==> src/rtl/decay_pkg.sv <==
// Shared types and constants for the current-decay scheduler.
// Holds the Q4.12 fixed-point defaults, FSM state and MAC mode types, and the saturate helpers.
// No logic of its own; the helpers are pure functions.
package decay_pkg;

  localparam int DATA_W = 17;
  localparam int FRAC_W = 12;

  typedef logic signed [DATA_W-1:0] fix_t;

  // ~0.95 in Q4.12
  localparam fix_t DECAY_RESET = 17'sd3891;

  typedef enum logic [1:0] {
    IDLE  = 2'd0,
    SWEEP = 2'd1,
    DONE  = 2'd2
  } state_t;

  typedef enum logic {
    MAC_MUL = 1'b0,
    MAC_ADD = 1'b1
  } mac_mode_t;

  // Clamp a wide signed value into the range of a w-bit signed number.
  function automatic longint sat_clamp(input longint v, input int w);
    longint hi;
    longint lo;
    hi = (64'sd1 <<< (w - 1)) - 64'sd1;
    lo = -hi - 64'sd1;
    if (v > hi)      return hi;
    else if (v < lo) return lo;
    else             return v;
  endfunction

  // High when v does not fit in a w-bit signed number.
  function automatic logic sat_hit(input longint v, input int w);
    return (sat_clamp(v, w) != v);
  endfunction

endpackage

==> src/rtl/decay_mac.sv <==
// Shared arithmetic unit: signed multiply + floor shift, or signed add, then fit to DATA_W.
// Latency: purely combinational.
// Backpressure: none; result follows operands in the same cycle.
// Ports: mode (MAC_MUL / MAC_ADD), a, b operands, res result, sat = result was clamped.
// Build option DECAY_SAT_EN: defined -> clamp and flag; undefined -> two's-complement wrap, sat=0.
module decay_mac
  import decay_pkg::*;
#(
  parameter int DATA_W = decay_pkg::DATA_W,
  parameter int FRAC_W = decay_pkg::FRAC_W
) (
  input  mac_mode_t                 mode,
  input  logic signed [DATA_W-1:0]  a,
  input  logic signed [DATA_W-1:0]  b,
  output logic signed [DATA_W-1:0]  res,
  output logic                      sat
);

  logic signed [2*DATA_W-1:0] prod;
  longint                     wide;

  always_comb begin
    prod = a * b;
    // Arithmetic shift on the sign-extended product gives floor rounding.
    if (mode == MAC_MUL) wide = longint'(prod) >>> FRAC_W;
    else                 wide = longint'(a) + longint'(b);
`ifdef DECAY_SAT_EN
    res = DATA_W'(sat_clamp(wide, DATA_W));
    sat = sat_hit(wide, DATA_W);
`else
    res = DATA_W'(wide);
    sat = 1'b0;
`endif
  end

endmodule

==> src/rtl/decay_sched.sv <==
// Time-multiplexed synaptic-current decay: one neuron per cycle through a shared MAC on each step.
// Latency: out_curr for neuron k appears 1 cycle after it is processed; sweep = NUM_NEURONS + 1 cycles.
// Backpressure: injections accepted only while idle (inj_ready); step/cfg ignored while busy.
// Ports: clk/rst (async, active-high); step starts a sweep; cfg_we/cfg_decay load the decay factor;
//        inj_* add current to one neuron; out_valid/out_addr/out_curr stream decayed currents;
//        busy, done (last-neuron pulse), sat_err (sticky). Build option: DECAY_SAT_EN.
module decay_sched
  import decay_pkg::*;
#(
  parameter int NUM_NEURONS = 16,
  parameter int ADDR_W      = 4,
  parameter int DATA_W      = decay_pkg::DATA_W,
  parameter int FRAC_W      = decay_pkg::FRAC_W,
  parameter logic signed [DATA_W-1:0] DECAY_RESET = DATA_W'(decay_pkg::DECAY_RESET)
) (
  input  logic                      clk,
  input  logic                      rst,
  input  logic                      step,
  input  logic                      cfg_we,
  input  logic signed [DATA_W-1:0]  cfg_decay,
  input  logic                      inj_valid,
  output logic                      inj_ready,
  input  logic [ADDR_W-1:0]         inj_addr,
  input  logic signed [DATA_W-1:0]  inj_curr,
  output logic                      busy,
  output logic                      out_valid,
  output logic [ADDR_W-1:0]         out_addr,
  output logic signed [DATA_W-1:0]  out_curr,
  output logic                      done,
  output logic                      sat_err
);

  localparam logic [ADDR_W-1:0] LAST = ADDR_W'(NUM_NEURONS - 1);

  state_t                     state;
  logic [ADDR_W-1:0]          idx;
  logic signed [DATA_W-1:0]   decay;
  logic signed [DATA_W-1:0]   mem [NUM_NEURONS];

  logic                       in_sweep;
  logic                       inj_hit;
  logic [ADDR_W-1:0]          rd_addr;
  mac_mode_t                  mac_mode;
  logic signed [DATA_W-1:0]   mac_a;
  logic signed [DATA_W-1:0]   mac_b;
  logic signed [DATA_W-1:0]   mac_res;
  logic                       mac_sat;

  assign in_sweep  = (state == SWEEP);
  assign busy      = (state != IDLE);
  assign inj_ready = (state == IDLE) && !step;
  // Out-of-range addresses still handshake but never touch the array.
  assign inj_hit   = inj_valid && inj_ready && (int'(inj_addr) < NUM_NEURONS);

  // Sweeps and injections never overlap, so one MAC serves both.
  assign rd_addr  = in_sweep ? idx : inj_addr;
  assign mac_mode = in_sweep ? MAC_MUL : MAC_ADD;
  assign mac_a    = mem[rd_addr];
  assign mac_b    = in_sweep ? decay : inj_curr;

  decay_mac #(
    .DATA_W (DATA_W),
    .FRAC_W (FRAC_W)
  ) u_mac (
    .mode (mac_mode),
    .a    (mac_a),
    .b    (mac_b),
    .res  (mac_res),
    .sat  (mac_sat)
  );

  always_ff @(posedge clk or posedge rst) begin
    if (rst) begin
      state     <= IDLE;
      idx       <= '0;
      decay     <= DECAY_RESET;
      sat_err   <= 1'b0;
      out_valid <= 1'b0;
      done      <= 1'b0;
      out_addr  <= '0;
      out_curr  <= '0;
      for (int i = 0; i < NUM_NEURONS; i++) mem[i] <= '0;
    end else begin
      out_valid <= 1'b0;
      done      <= 1'b0;
      case (state)
        IDLE: begin
          if (cfg_we) decay <= cfg_decay;
          if (step) begin
            state <= SWEEP;
            idx   <= '0;
          end else if (inj_hit) begin
            mem[inj_addr] <= mac_res;
            if (mac_sat) sat_err <= 1'b1;
          end
        end
        SWEEP: begin
          mem[idx]  <= mac_res;
          if (mac_sat) sat_err <= 1'b1;
          out_valid <= 1'b1;
          out_addr  <= idx;
          out_curr  <= mac_res;
          if (idx == LAST) begin
            // done is registered alongside the last neuron's output.
            state <= DONE;
            done  <= 1'b1;
            idx   <= '0;
          end else begin
            idx <= idx + ADDR_W'(1);
          end
        end
        DONE:    state <= IDLE;
        default: state <= IDLE;
      endcase
    end
  end

endmodule

==> config.mk <==
export PLATFORM = ihp-sg13g2
export DESIGN_NAME = decay_sched
export DESIGN_NICKNAME = d
export VERILOG_FILES = /design/src/rtl/decay_pkg.sv /design/src/rtl/decay_mac.sv /design/src/rtl/decay_sched.sv
export SDC_FILE = /design/constraint.sdc
export NUM_CORES = 2
export LEC_CHECK = 0
export BUFFER_PORTS_ARGS = -buffer_cell sg13g2_buf_1
export CAP_MARGIN = 20
export CELL_PAD_IN_SITES_DETAIL_PLACEMENT = 0
export CELL_PAD_IN_SITES_GLOBAL_PLACEMENT = 2
export CORE_MARGIN = 30
export CORE_UTILIZATION = 39
export DETAILED_ROUTE_END_ITERATION = 8
export GPL_TIMING_DRIVEN = 0
export PLACE_DENSITY = 0.8
export SLEW_MARGIN = 20
export SYNTH_ARGS = -nofsm -noshare
export SYNTH_HDL_FRONTEND = slang
export SYNTH_HIERARCHICAL = 1
export SYNTH_SLANG_ARGS = --single-unit
==> constraint.sdc <==
create_clock -name clk -period 6.31 [get_ports clk]
set_clock_uncertainty 0.1 [all_clocks]
set_input_delay 0.3155 -clock clk [delete_from_list [all_inputs] [get_ports clk]]
set_output_delay 0.3155 -clock clk [all_outputs]
set_load 0.05 [all_outputs]
==> ihp-sg13g2_excerpts/config.mk <==
# Excerpt of ihp-sg13g2/config.mk
# The design's config.mk overrides what is set with ?=.
export DONT_USE_CELLS += \
sg13g2_lgcp_1 \
sg13g2_sighold \
sg13g2_slgcp_1 \
sg13g2_dfrbp_2
export IO_PLACER_V ?= Metal2
export IO_PLACER_H ?= Metal3
export CORE_MARGIN ?= 17.5
export PLACE_DENSITY ?= 0.65
export MIN_ROUTING_LAYER    ?= Metal2
export MAX_ROUTING_LAYER    ?= Metal5
==> ihp-sg13g2_excerpts/tech.lef <==
# Excerpt of ihp-sg13g2/lef/sg13g2_tech.lef
LAYER Metal1
  TYPE ROUTING ;
  DIRECTION HORIZONTAL ;
  PITCH 0.42 ;
  WIDTH 0.16 ;
END Metal1
LAYER Metal2
  TYPE ROUTING ;
  DIRECTION VERTICAL ;
  PITCH 0.48 ;
  WIDTH 0.20 ;
END Metal2
LAYER Metal3
  TYPE ROUTING ;
  DIRECTION HORIZONTAL ;
  PITCH 0.42 ;
  WIDTH 0.20 ;
END Metal3
LAYER Metal4
  TYPE ROUTING ;
  DIRECTION VERTICAL ;
  PITCH 0.48 ;
  WIDTH 0.20 ;
END Metal4
LAYER Metal5
  TYPE ROUTING ;
  DIRECTION HORIZONTAL ;
  PITCH 0.42 ;
  WIDTH 0.20 ;
END Metal5
# Excerpt of ihp-sg13g2/lef/sg13g2_stdcell.lef
SITE CoreSite
  CLASS CORE ;
  SIZE 0.48 BY 3.78 ;
END CoreSite
==> ihp-sg13g2_excerpts/setRC.tcl <==
# Excerpt of ihp-sg13g2/setRC.tcl
# kohm/um and pF/um, for estimates until the routed wires are extracted.
set_layer_rc -layer Metal2 -resistance 2.53519E-03 -capacitance 1.69121E-04
set_layer_rc -layer Metal3 -resistance 1.54329E-03 -capacitance 1.82832E-04
set_layer_rc -layer Metal4 -resistance 6.31424E-04 -capacitance 1.66454E-04
set_layer_rc -layer Metal5 -resistance 6.84051E-04 -capacitance 8.57431E-05
set_wire_rc -signal -resistance 2.07259E-03 -capacitance 1.73072E-04
set_wire_rc -clock -resistance 2.48603E-03 -capacitance 1.44812E-04
==> ihp-sg13g2_excerpts/cells.lib <==
/* Parts of the Liberty data used for synthesis and timing (excerpt, values as in the source).
   Cells: for some kinds of gate, the type with the most instances after synthesis. Some cells of
   the worst setup path after synthesis are included. Some of that path's arcs have their delay
   table, with only the index points near the path's slews and loads. Of an arc's conditions, only
   those that set its delay on the path are kept. Other cells, attributes and tables are omitted. */
/* ihp-sg13g2/lib/sg13g2_stdcell_typ_1p20V_25C.lib */
library (sg13g2_stdcell_typ_1p20V_25C) {
  delay_model : table_lookup;
  capacitive_load_unit (1,pf);
  leakage_power_unit : "1pW";
  time_unit : "1ns";
  voltage_unit : "1V";
  nom_temperature : 25;
  nom_voltage : 1.2;
  operating_conditions (sg13g2_stdcell_typ_1p20V_25C) {
    process : 1;
    temperature : 25;
    voltage : 1.2;
  }
  lu_table_template (TIMING_DELAY_7x7ds1) {
    variable_1 : input_net_transition;
    variable_2 : total_output_net_capacitance;
  }
  cell (sg13g2_a21oi_2) {
    area : 14.5152;
    pin (Y) {
      direction : "output";
      function : "!((A1*A2)+B1)";
      max_capacitance : 0.6;
      timing () {
        related_pin : "A2";
        timing_sense : negative_unate;
        timing_type : combinational;
        cell_fall (TIMING_DELAY_7x7ds1) {
          index_1 ("0.0966, 0.174, 0.3294");
          index_2 ("0.001, 0.0468, 0.078");
          values ( \
            "0.0687005, 0.175312, 0.239961", \
            "0.0866366, 0.20758, 0.274904", \
            "0.11129, 0.26087, 0.336004" \
          );
        }
      }
    }
    pin (A1) {
      direction : "input";
      capacitance : 0.00581304;
      rise_capacitance : 0.00575811;
      fall_capacitance : 0.00586796;
    }
    pin (A2) {
      direction : "input";
      capacitance : 0.00608028;
      rise_capacitance : 0.00617136;
      fall_capacitance : 0.0059892;
    }
    pin (B1) {
      direction : "input";
      capacitance : 0.00564011;
      rise_capacitance : 0.00578165;
      fall_capacitance : 0.00549856;
    }
  }
  cell (sg13g2_buf_8) {
    area : 23.5872;
    pin (X) {
      direction : "output";
      function : "A";
      max_capacitance : 2.4;
      timing () {
        related_pin : "A";
        timing_sense : positive_unate;
        timing_type : combinational;
        cell_fall (TIMING_DELAY_7x7ds1) {
          index_1 ("0.0186, 0.0966");
          index_2 ("0.001, 0.1872");
          values ( \
            "0.0630408, 0.128584", \
            "0.100198, 0.166951" \
          );
        }
      }
    }
    pin (A) {
      direction : "input";
      capacitance : 0.00856578;
      rise_capacitance : 0.00870885;
      fall_capacitance : 0.00842272;
    }
  }
  cell (sg13g2_mux2_1) {
    area : 18.144;
    cell_leakage_power : 246.339;
    pin (X) {
      direction : "output";
      function : "(!S*A0)+(S*A1)";
      max_capacitance : 0.3;
      timing () {
        related_pin : "S";
        timing_sense : negative_unate;
        timing_type : combinational;
        when : "(A0 * !A1)";
        cell_rise (TIMING_DELAY_7x7ds1) {
          index_1 ("0.0186, 0.0966");
          index_2 ("0.001, 0.0234, 0.039");
          values ( \
            "0.115562, 0.184804, 0.228487", \
            "0.148863, 0.218209, 0.261906" \
          );
        }
      }
    }
    pin (A0) {
      direction : "input";
      capacitance : 0.00278055;
      rise_capacitance : 0.00282301;
      fall_capacitance : 0.00273808;
    }
    pin (A1) {
      direction : "input";
      capacitance : 0.00288461;
      rise_capacitance : 0.0029269;
      fall_capacitance : 0.00284232;
    }
    pin (S) {
      direction : "input";
      capacitance : 0.00505031;
      rise_capacitance : 0.00509659;
      fall_capacitance : 0.00500403;
    }
  }
  cell (sg13g2_nand2_1) {
    area : 7.2576;
    cell_leakage_power : 81.2456;
    pin (Y) {
      direction : "output";
      function : "!(A*B)";
      max_capacitance : 0.3;
    }
    pin (A) {
      direction : "input";
      capacitance : 0.00288593;
      rise_capacitance : 0.00292764;
      fall_capacitance : 0.00284422;
    }
    pin (B) {
      direction : "input";
      capacitance : 0.00297812;
      rise_capacitance : 0.00309603;
      fall_capacitance : 0.0028602;
    }
  }
  cell (sg13g2_nand3_1) {
    area : 9.072;
    pin (Y) {
      direction : "output";
      function : "!(A*B*C)";
      max_capacitance : 0.3;
      timing () {
        related_pin : "B";
        timing_sense : negative_unate;
        timing_type : combinational;
        cell_rise (TIMING_DELAY_7x7ds1) {
          index_1 ("0.0186, 0.0966, 0.174");
          index_2 ("0.001, 0.0234");
          values ( \
            "0.0295372, 0.0930953", \
            "0.057047, 0.136423", \
            "0.0721303, 0.171405" \
          );
        }
      }
    }
    pin (A) {
      direction : "input";
      capacitance : 0.00287977;
      rise_capacitance : 0.00291574;
      fall_capacitance : 0.0028438;
    }
    pin (B) {
      direction : "input";
      capacitance : 0.00300949;
      rise_capacitance : 0.00311491;
      fall_capacitance : 0.00290407;
    }
    pin (C) {
      direction : "input";
      capacitance : 0.00297917;
      rise_capacitance : 0.00310025;
      fall_capacitance : 0.00285809;
    }
  }
  cell (sg13g2_o21ai_1) {
    area : 9.072;
    pin (Y) {
      direction : "output";
      function : "!((A1+A2)*B1)";
      max_capacitance : 0.3;
      timing () {
        related_pin : "A2";
        timing_sense : negative_unate;
        timing_type : combinational;
        cell_rise (TIMING_DELAY_7x7ds1) {
          index_1 ("0.0186, 0.0966, 0.174");
          index_2 ("0.001, 0.0234, 0.039");
          values ( \
            "0.0584838, 0.216364, 0.323736", \
            "0.0878974, 0.251992, 0.359716", \
            "0.108542, 0.286795, 0.394957" \
          );
        }
      }
    }
    pin (A1) {
      direction : "input";
      capacitance : 0.00337155;
      rise_capacitance : 0.00346418;
      fall_capacitance : 0.00327892;
    }
    pin (A2) {
      direction : "input";
      capacitance : 0.0033406;
      rise_capacitance : 0.00352754;
      fall_capacitance : 0.00315366;
    }
    pin (B1) {
      direction : "input";
      capacitance : 0.00320963;
      rise_capacitance : 0.00329962;
      fall_capacitance : 0.00311964;
    }
  }
  cell (sg13g2_xnor2_1) {
    area : 14.5152;
    cell_leakage_power : 194.767;
    pin (Y) {
      direction : "output";
      function : "!(A^B)";
      max_capacitance : 0.3;
    }
    pin (A) {
      direction : "input";
      capacitance : 0.00562179;
      rise_capacitance : 0.00565498;
      fall_capacitance : 0.0055886;
    }
    pin (B) {
      direction : "input";
      capacitance : 0.00508831;
      rise_capacitance : 0.00510961;
      fall_capacitance : 0.00506701;
    }
  }
}
; ---- Word level (Yosys, flattened, before mapping)
; Index checks and enable logic that the tools add are counted.
[classes]
order_cmp = 5
add_sub_neg = 2
reduce_logical = 12
eq_ne = 6
bitwise_logic = 3
n_mux = 24
mul = 1
[ops]
columns = operator, n
row1 = $bwmux W272, 2
row2 = $mux W272, 2
row3 = $pmux W272 S2, 1
row4 = $demux W17 S4, 2
row5 = $mux W17, 6
row6 = $bmux W17 S4, 1
row7 = $mul A17 B17 Y29, 1
row8 = $add A17 B17 Y17, 1
row9 = $ge A5 B5 Y1 const B, 3
row10 = $not A4 Y5, 3
row11 = $mux W4, 3
row12 = $lt A5 B1 Y1 const B, 2
row13 = $pmux W4 S2, 1
row14 = $ne A2 B2 Y1 const B, 3
row15 = $reduce_and A2 Y1, 3
row16 = $add A4 B1 Y4 const B, 1
row17 = $eq A4 B4 Y1 const B, 1
row18 = $logic_and A1 B1 Y1, 4
row19 = $mux W2, 2
row20 = $pmux W2 S2, 1
row21 = $reduce_bool A2 Y1, 2
row22 = $mux W1, 3
row23 = $reduce_and A3 Y1, 1
row24 = $eq A2 B1 Y1 const B, 1
row25 = 3 further kinds, 3
[word_totals]
input_bits = 43
word_cells = 76
output_inout_bits = 26
ff_bits = 318

; ---- Depth between registers and ports, before layout
[logic_depth]
ltp_word = 12
depth_mapped = 51
mapped_depth_nobuf = 38

; ---- Modules after synthesis
; The synthesis kept the hierarchy.
[by_module_without_submodules]
columns = mod, instances, area_each_um2, cells_per_inst, seq_area_each_um2
row1 = decay_sched, 1, 28239.7, 1261, 15627.4
row2 = decay_mac, 1, 23119.2, 2254, 0.0

; ---- Worst setup path after synthesis
; OpenSTA, ideal clock, no wires.
[synth_path]
path_type = reg-to-reg
startpoint = reg state[1]
endpoint = reg mem[16] (netlist name)
setup_slack_ns = 0.490
period_less_slack_ns = 5.820
arrival_ns = 5.602
n_path_buf = 11
setup_time_ns = 0.118
stages_incl_launch_ff = 49
required_ns = 6.092
cell_sequence = dfrbpq_1 buf_8 nand2b_2 buf_8 mux2_1 buf_4 buf_8 buf_2 nand2_1 nand3_1 nand3_1 o21ai_1 buf_16 buf_16 nand4_1 o21ai_1 xor2_1 xnor2_1 [... 13 more ...] o21ai_1 a221oi_1 o21ai_1 nand3_1 nand3_1 a221oi_1 o21ai_1 a22oi_1 o21ai_1 a21oi_2 nor2_2 o21ai_1 a21oi_2 xnor2_1 o21ai_1 buf_1 buf_1 mux2_1
[synth_via]
elab_chain_cells = 12
word_cells_on_any_way = 22
cone_classes = 1 x add/sub / 1 x mul / 3 x eq/ne / 11 x mux / 1 x bitwise / 5 x reduce/logical
[synth_lines]
columns = element, line
row1 = from (decl), decay_sched.sv:35  ; state_t state;
row2 = from (signal assigned), decay_sched.sv:74  ; state <= IDLE;
row3 = from (signal assigned), decay_sched.sv:90  ; state <= SWEEP;
row4 = from (signal assigned), decay_sched.sv:105  ; state <= DONE;
row5 = $eq A2 B1 Y1 *, decay_sched.sv:49  ; assign in_sweep = (state == SWEEP);
row6 = $mux W4 *, decay_sched.sv:56  ; assign rd_addr = in_sweep ? idx : inj_addr;
row7 = $not A4 Y5 (not written as such) *, decay_sched.sv:58  ; assign mac_a = mem[rd_addr];
row8 = $bmux W17 S4 *, decay_sched.sv:58
row9 = $mux W17 (not written as such) * (2 in a row), decay_sched.sv:58
row10 = named net mac_a[4], decay_sched.sv:44  ; logic signed [DATA_W-1:0] mac_a;
row11 = $mul A17 B17 Y29 / $add A17 B17 Y17 (equally long branches), "decay_mac.sv:23, decay_mac.sv:26"
row12 = $mux W17 *, decay_mac.sv:25  ; if (mode == MAC_MUL) wide = longint'(prod) >>> FRAC_W;
row13 = named net mac_res[16], decay_sched.sv:46  ; logic signed [DATA_W-1:0] mac_res;
row14 = $bwmux W272, decay_sched.sv:93  ; mem[inj_addr] <= mac_res;
row15 = $mux W272, decay_sched.sv:92  ; end else if (inj_hit) begin
row16 = $mux W272, decay_sched.sv:89  ; if (step) begin
row17 = $pmux W272 S2 *, decay_sched.sv:86  ; case (state)
row18 = "to (signal, indexed assignment)", decay_sched.sv:93
row19 = "to (signal, indexed assignment)", decay_sched.sv:98  ; mem[idx] <= mac_res;
row20 = to (decl), decay_sched.sv:38  ; logic signed [DATA_W-1:0] mem [NUM_NEURONS];
; Mark *: on every way through the listed nets, which the timed path passes. The rest lies on a longest branch. The select of a mux whose other input is x is not followed.
; A chain may end at the register's enable or synchronous reset.

; ---- Worst setup path in the final report
[layout_path]
startpoint = reg state[1]
endpoint = reg mem[50] (netlist name)
; The elaborated chain is that of the path after synthesis.

; ---- Use of the excerpt's cells after synthesis
[synth_cells_by_type]
columns = cell_type, n, total_area_um2
row1 = nand2_1, 541, 3926.4
row2 = xnor2_1, 401, 5820.6
row3 = mux2_1, 369, 6695.1
row4 = o21ai_1, 310, 2812.3
row5 = nand3_1, 91, 825.6
row6 = buf_8, 53, 1250.1
row7 = a21oi_2, 3, 43.5
row8 = types not in the excerpt (35), 1747, 29985.3
row9 = all cells, 3515, 51358.9

; ---- Worst setup path after synthesis, arc by arc
; OpenSTA, ideal clock, no wires.
[synth_path_start]
path_type = reg-to-reg
launch_clock_arrival_ns = 0.0000
[synth_path_arcs]
columns = cell_type, pins, edges, input_transition_ns, fanout, output_load_pF, arc_delay_ns, out_arrival_ns
row1 = dfrbpq_1, CLK to Q, rise to fall, 0.0000, 1, 0.0084, 0.1635, 0.1635
row2 = buf_8, A to X, fall to fall, 0.0358, 6, 0.0174, 0.0770, 0.2405
row3 = nand2b_2, A_N to Y, fall to fall, 0.0228, 1, 0.0084, 0.1031, 0.3436
row4 = buf_8, A to X, fall to fall, 0.0428, 8, 0.0429, 0.0894, 0.4330
row5 = mux2_1, S to X, fall to rise, 0.0322, 1, 0.0039, 0.1302, 0.5632
row6 = buf_4, A to X, rise to rise, 0.0343, 3, 0.0261, 0.0998, 0.6630
row7 = buf_8, A to X, rise to rise, 0.0435, 10, 0.0702, 0.0952, 0.7582
row8 = buf_2, A to X, rise to rise, 0.0487, 10, 0.0310, 0.1167, 0.8748
row9 = nand2_1, B to Y, rise to fall, 0.0738, 1, 0.0029, 0.0612, 0.9360
row10 = nand3_1, B to Y, fall to rise, 0.0352, 1, 0.0031, 0.0417, 0.9777
row11 = nand3_1, C to Y, rise to fall, 0.0355, 1, 0.0033, 0.0766, 1.0543
row12 = o21ai_1, A1 to Y, fall to rise, 0.0547, 1, 0.0173, 0.1957, 1.2500
row13 = [... 25 more ...], n/a, n/a, n/a, n/a, n/a, n/a, n/a
row14 = o21ai_1, A2 to Y, fall to rise, 0.0909, 3, 0.0124, 0.1694, 4.4146
row15 = a22oi_1, B1 to Y, rise to fall, 0.1627, 1, 0.0032, 0.0898, 4.5044
row16 = o21ai_1, A2 to Y, fall to rise, 0.0734, 3, 0.0148, 0.1792, 4.6837
row17 = a21oi_2, A2 to Y, rise to fall, 0.1831, 1, 0.0058, 0.1011, 4.7847
row18 = nor2_2, A to Y, fall to rise, 0.0627, 2, 0.0092, 0.0785, 4.8632
row19 = o21ai_1, A2 to Y, rise to fall, 0.0616, 2, 0.0115, 0.0992, 4.9625
row20 = a21oi_2, A1 to Y, fall to rise, 0.0897, 1, 0.0051, 0.0779, 5.0404
row21 = xnor2_1, B to Y, rise to fall, 0.0528, 1, 0.0032, 0.0626, 5.1031
row22 = o21ai_1, A2 to Y, fall to rise, 0.0450, 1, 0.0023, 0.0776, 5.1807
row23 = buf_1, A to X, rise to rise, 0.0665, 8, 0.0220, 0.1322, 5.3129
row24 = buf_1, A to X, rise to rise, 0.0986, 10, 0.0292, 0.1659, 5.4788
row25 = mux2_1, A0 to X, rise to rise, 0.1272, 1, 0.0014, 0.1234, 5.6022
[synth_path_end]
arrival_ns = 5.6022
required_ns = 6.0922
setup_slack_ns = 0.4900

==> flow_summary_export.csv <==
group,metric,value,unit
run_status,status,"finished, violations left",
run_status,violations,"setup timing",
drt,ant_nets,0,
worst_hold_path,hold_depth,2,
global_route,grt_pass1_vias,26600,
sta,drv_fanout,0,
cells_and_area,insertedDiodeCount,0,
floorplanning,start_util,39.5,%
cells_and_area,area_growth_syn_to_layout,17.0,%
setup_path,crit_path_frequent_cell,"xnor2_1",
setup_path,critPathTopFamily,"compound AO/OA/AOI/OAI gates",
logic_synthesis,ys_top_cells_by_count,"nand2_1 (541), xnor2_1 (401), mux2_1 (369)",
worst_hold_path,hp-start,"cfg_decay[11]",
run,maxCapViolCount,0,
setup_path,r2r-start,"state[1]",
worst_hold_path,hold_class,"primary input to register",
clock_tree,ctsHoldBuffers,0,
clock_tree,cts_root_buf,"buf_16",
drt,dr.pass1.iters,5,
global_route,overflow,0,
sta,finalCritPeriodShare,110,%
floorplanning,rows,95,
logic_synthesis,yosys.area.top_type_share,30.4,%
logic_synthesis,synth_area,51400,sq um
drt,wl_per_cell,35.3,um
setup_path,critPathMaxStageDelay,0.25,ns
logic_synthesis,synth_area_leader_cell,"dfrbpq_1",
clock_tree,clk_pin_slew,0.03,ns
sta,final.setup.worst_slack,-0.632,ns
setup_path,cp.required,6.37,ns
global_route,grt_max_degree,9,
sta,rsz0062_at_grt,"true",
clock_tree,clock-sinks,319,
setup_path,rrSetupSlack,-0.63,ns
floorplanning,ios,69,
setup_path,cp.depth,54,
sta,hold_viol_final,0,
drt,drt_iter0_drc,1428,
logic_synthesis,synthTopCellsByArea,"dfrbpq_1 (30%), mux2_1 (13%), xnor2_1 (11%)",
placed_design,pre_cts_slack,-3.50,ns
logic_synthesis,avgSynthCellArea,14.6,sq um
sta,whs,0.0713,ns
drt,drc,0,
cells_and_area,fin_nets,4090,
cells_and_area,drive_gt1_share,11.9,%
sta,fmax,0.144,GHz
logic_synthesis,yosysMostFrequentCell,"nand2_1",
floorplanning,die_y,423,um
floorplanning,dieArea,179000,sq um
sta,slew_headroom,83.8,%
setup_path,endpoint_kind,"register",
setup_path,worstSetupPathType,"register to register",
logic_synthesis,synthFlopType,"dfrbpq_1",
setup_path,critical-path-slowest-cell,"mux2_2",
placed_design,portBuffers,66,
drt,routed_wirelength,143,mm
setup_path,r2r_cells,54,
clock_tree,cts_tree,"built",
logic_synthesis,syn_nets,3558,
logic_synthesis,syn-instance-count,3515,
floorplanning,taps,0,
floorplanning,die_x,423,um
clock_tree,clock_path_buffers,3,
drt,routed_via_density,6.52,
sta,tightest_slew,0.407,ns
setup_path,arrival,7.00,ns
logic_synthesis,ys_warn_count,4,
clock_tree,worstSkewPairLatency,0.28,ns
clock_tree,cts_buffers,49,
placed_design,gp_congestion,0.486,
clock_tree,htree_levels,3,
setup_path,crit_path_end,"mem[50]",
floorplanning,core,130000,sq um
logic_synthesis,ys_seq_area_share,30.4,%
setup_path,path_buf_inv,18,
sta,fin_crit,6.94,ns
sta,finalSetupViolations,134,
placed_design,hpwl,114,mm
setup_path,crit_start,"state[1]",
logic_synthesis,synth_cell_types,42,
setup_path,crit_path_start_kind,"register",
global_route,antenna_found_initial,0,
setup_path,rr_endpoint,"mem[50]",
setup_path,cp_max_fo,8,
logic_synthesis,synth-seq-cells,319,
sta,finalMaxSlewViolations,0,
drt,num_vias,26400,
global_route,globalRouteTotalUtil,10.2,%
global_route,grt_pass1_wl,206,mm
## per-layer routing
| metal | up-vias | wire length, um | track usage [%] |
|---|---|---|---|
| Metal5 | - | 88 | 0 |
| Metal3 | 729 | 63100 | 16.3 |
| Metal1 | 13100 | - | - |
| Metal4 | 14 | 6260 | 0.316 |
| Metal2 | 12500 | 73500 | 24.8 |
## how the worst min path moves through the flow
stage,endpoint
after floorplan,decay[0]
after global placement,sat_err
after detailed placement,sat_err
after CTS,decay[10]
after global routing,decay[8]
final,decay[11]
## cells in the final DEF, fill, tap and decap left out, types with 12 or more instances in the layout
cell type	n
nand2_1	525
nand2b_1	59
nor2_1	228
or2_1	77
mux4_1	12
a21oi_1	151
buf_16	96
a21o_1	51
nand2_2	30
nor2b_1	47
dfrbpq_1	317
nand3_1	91
xor2_1	127
buf_4	83
buf_1	454
xnor2_1	401
nand4_1	32
a221oi_1	26
nor3_1	28
mux2_1	366
o21ai_1	310
a22oi_1	82
buf_2	99
buf_8	111
inv_1	69
a21oi_2	20
and2_1	72
## per-stage QoR
step	utilization (%)	area, sq um	setup TNS [ns]	std cells
after global placement	39.8	51800	-784.63	3581
after detailed placement	41.2	53600	-592.88	3819
after floorplan	-	51400	0	3515
after CTS	45.7	59400	-47.89	4010
final	46.2	60100	-40.92	4046
after global routing	46.2	60100	-124.49	4046
## logic make-up (layout without fill, tap and decap cells)
| kind of cell | Yosys count | after routing | share of synthesized area [%] |
|---|---|---|---|
| other | 1 | 1 | 0.0141 |
| AOI/OAI and AO/OA | 645 | 645 | 12.4 |
| and+or+nand+nor | 1253 | 1253 | 20.0 |
| muxes | 381 | 381 | 13.9 |
| buffers and inverters | 388 | 919 | 8.33 |
| xor gates and xnor gates | 528 | 528 | 14.9 |
| DFF | 319 | 319 | 30.4 |
## state kept, by name (all words and copies together), names as in the netlist
register / cells
state: 2
idx: 4
mem: 272
out_addr: 4
decay: 17
out_curr: 17
sat_err: 1
out_valid: 1
done: 1
## repair_timing
item	CTS	global route
pin swaps	94	68
hold endpoints to repair	0	0
setup buffers	148	52
endpoints found under the setup margin	289	229
cloned	0	0
gates resized for setup	419	49
## worst reg2reg max path, delay by kind of cell (launching register included)
family,cells,stage delay (ns)
buf+inv,18,1.87
compound gates,16,1.91
mux,3,0.58
simple gates,7,0.55
xor+xnor,10,1.62
flops,1,0.18
## final cells by class
| cell class | instances | area, sq um |
|---|---|---|
| clock buffers | 49 | 2220 |
| multi-input cells | 2807 | 31700 |
| flip-flops and latches | 319 | 15600 |
| plain buffers | 303 | 4510 |
| fillers | 7831 | 70000 |
| inverters | 75 | 428 |
| clock inverters | 1 | 5.44 |
| tie cells | 1 | 7.26 |
| repair buffers | 491 | 5640 |
Power is not shown: default switching activity piles up to over one toggle a cycle in this logic, so the estimate is an artifact.
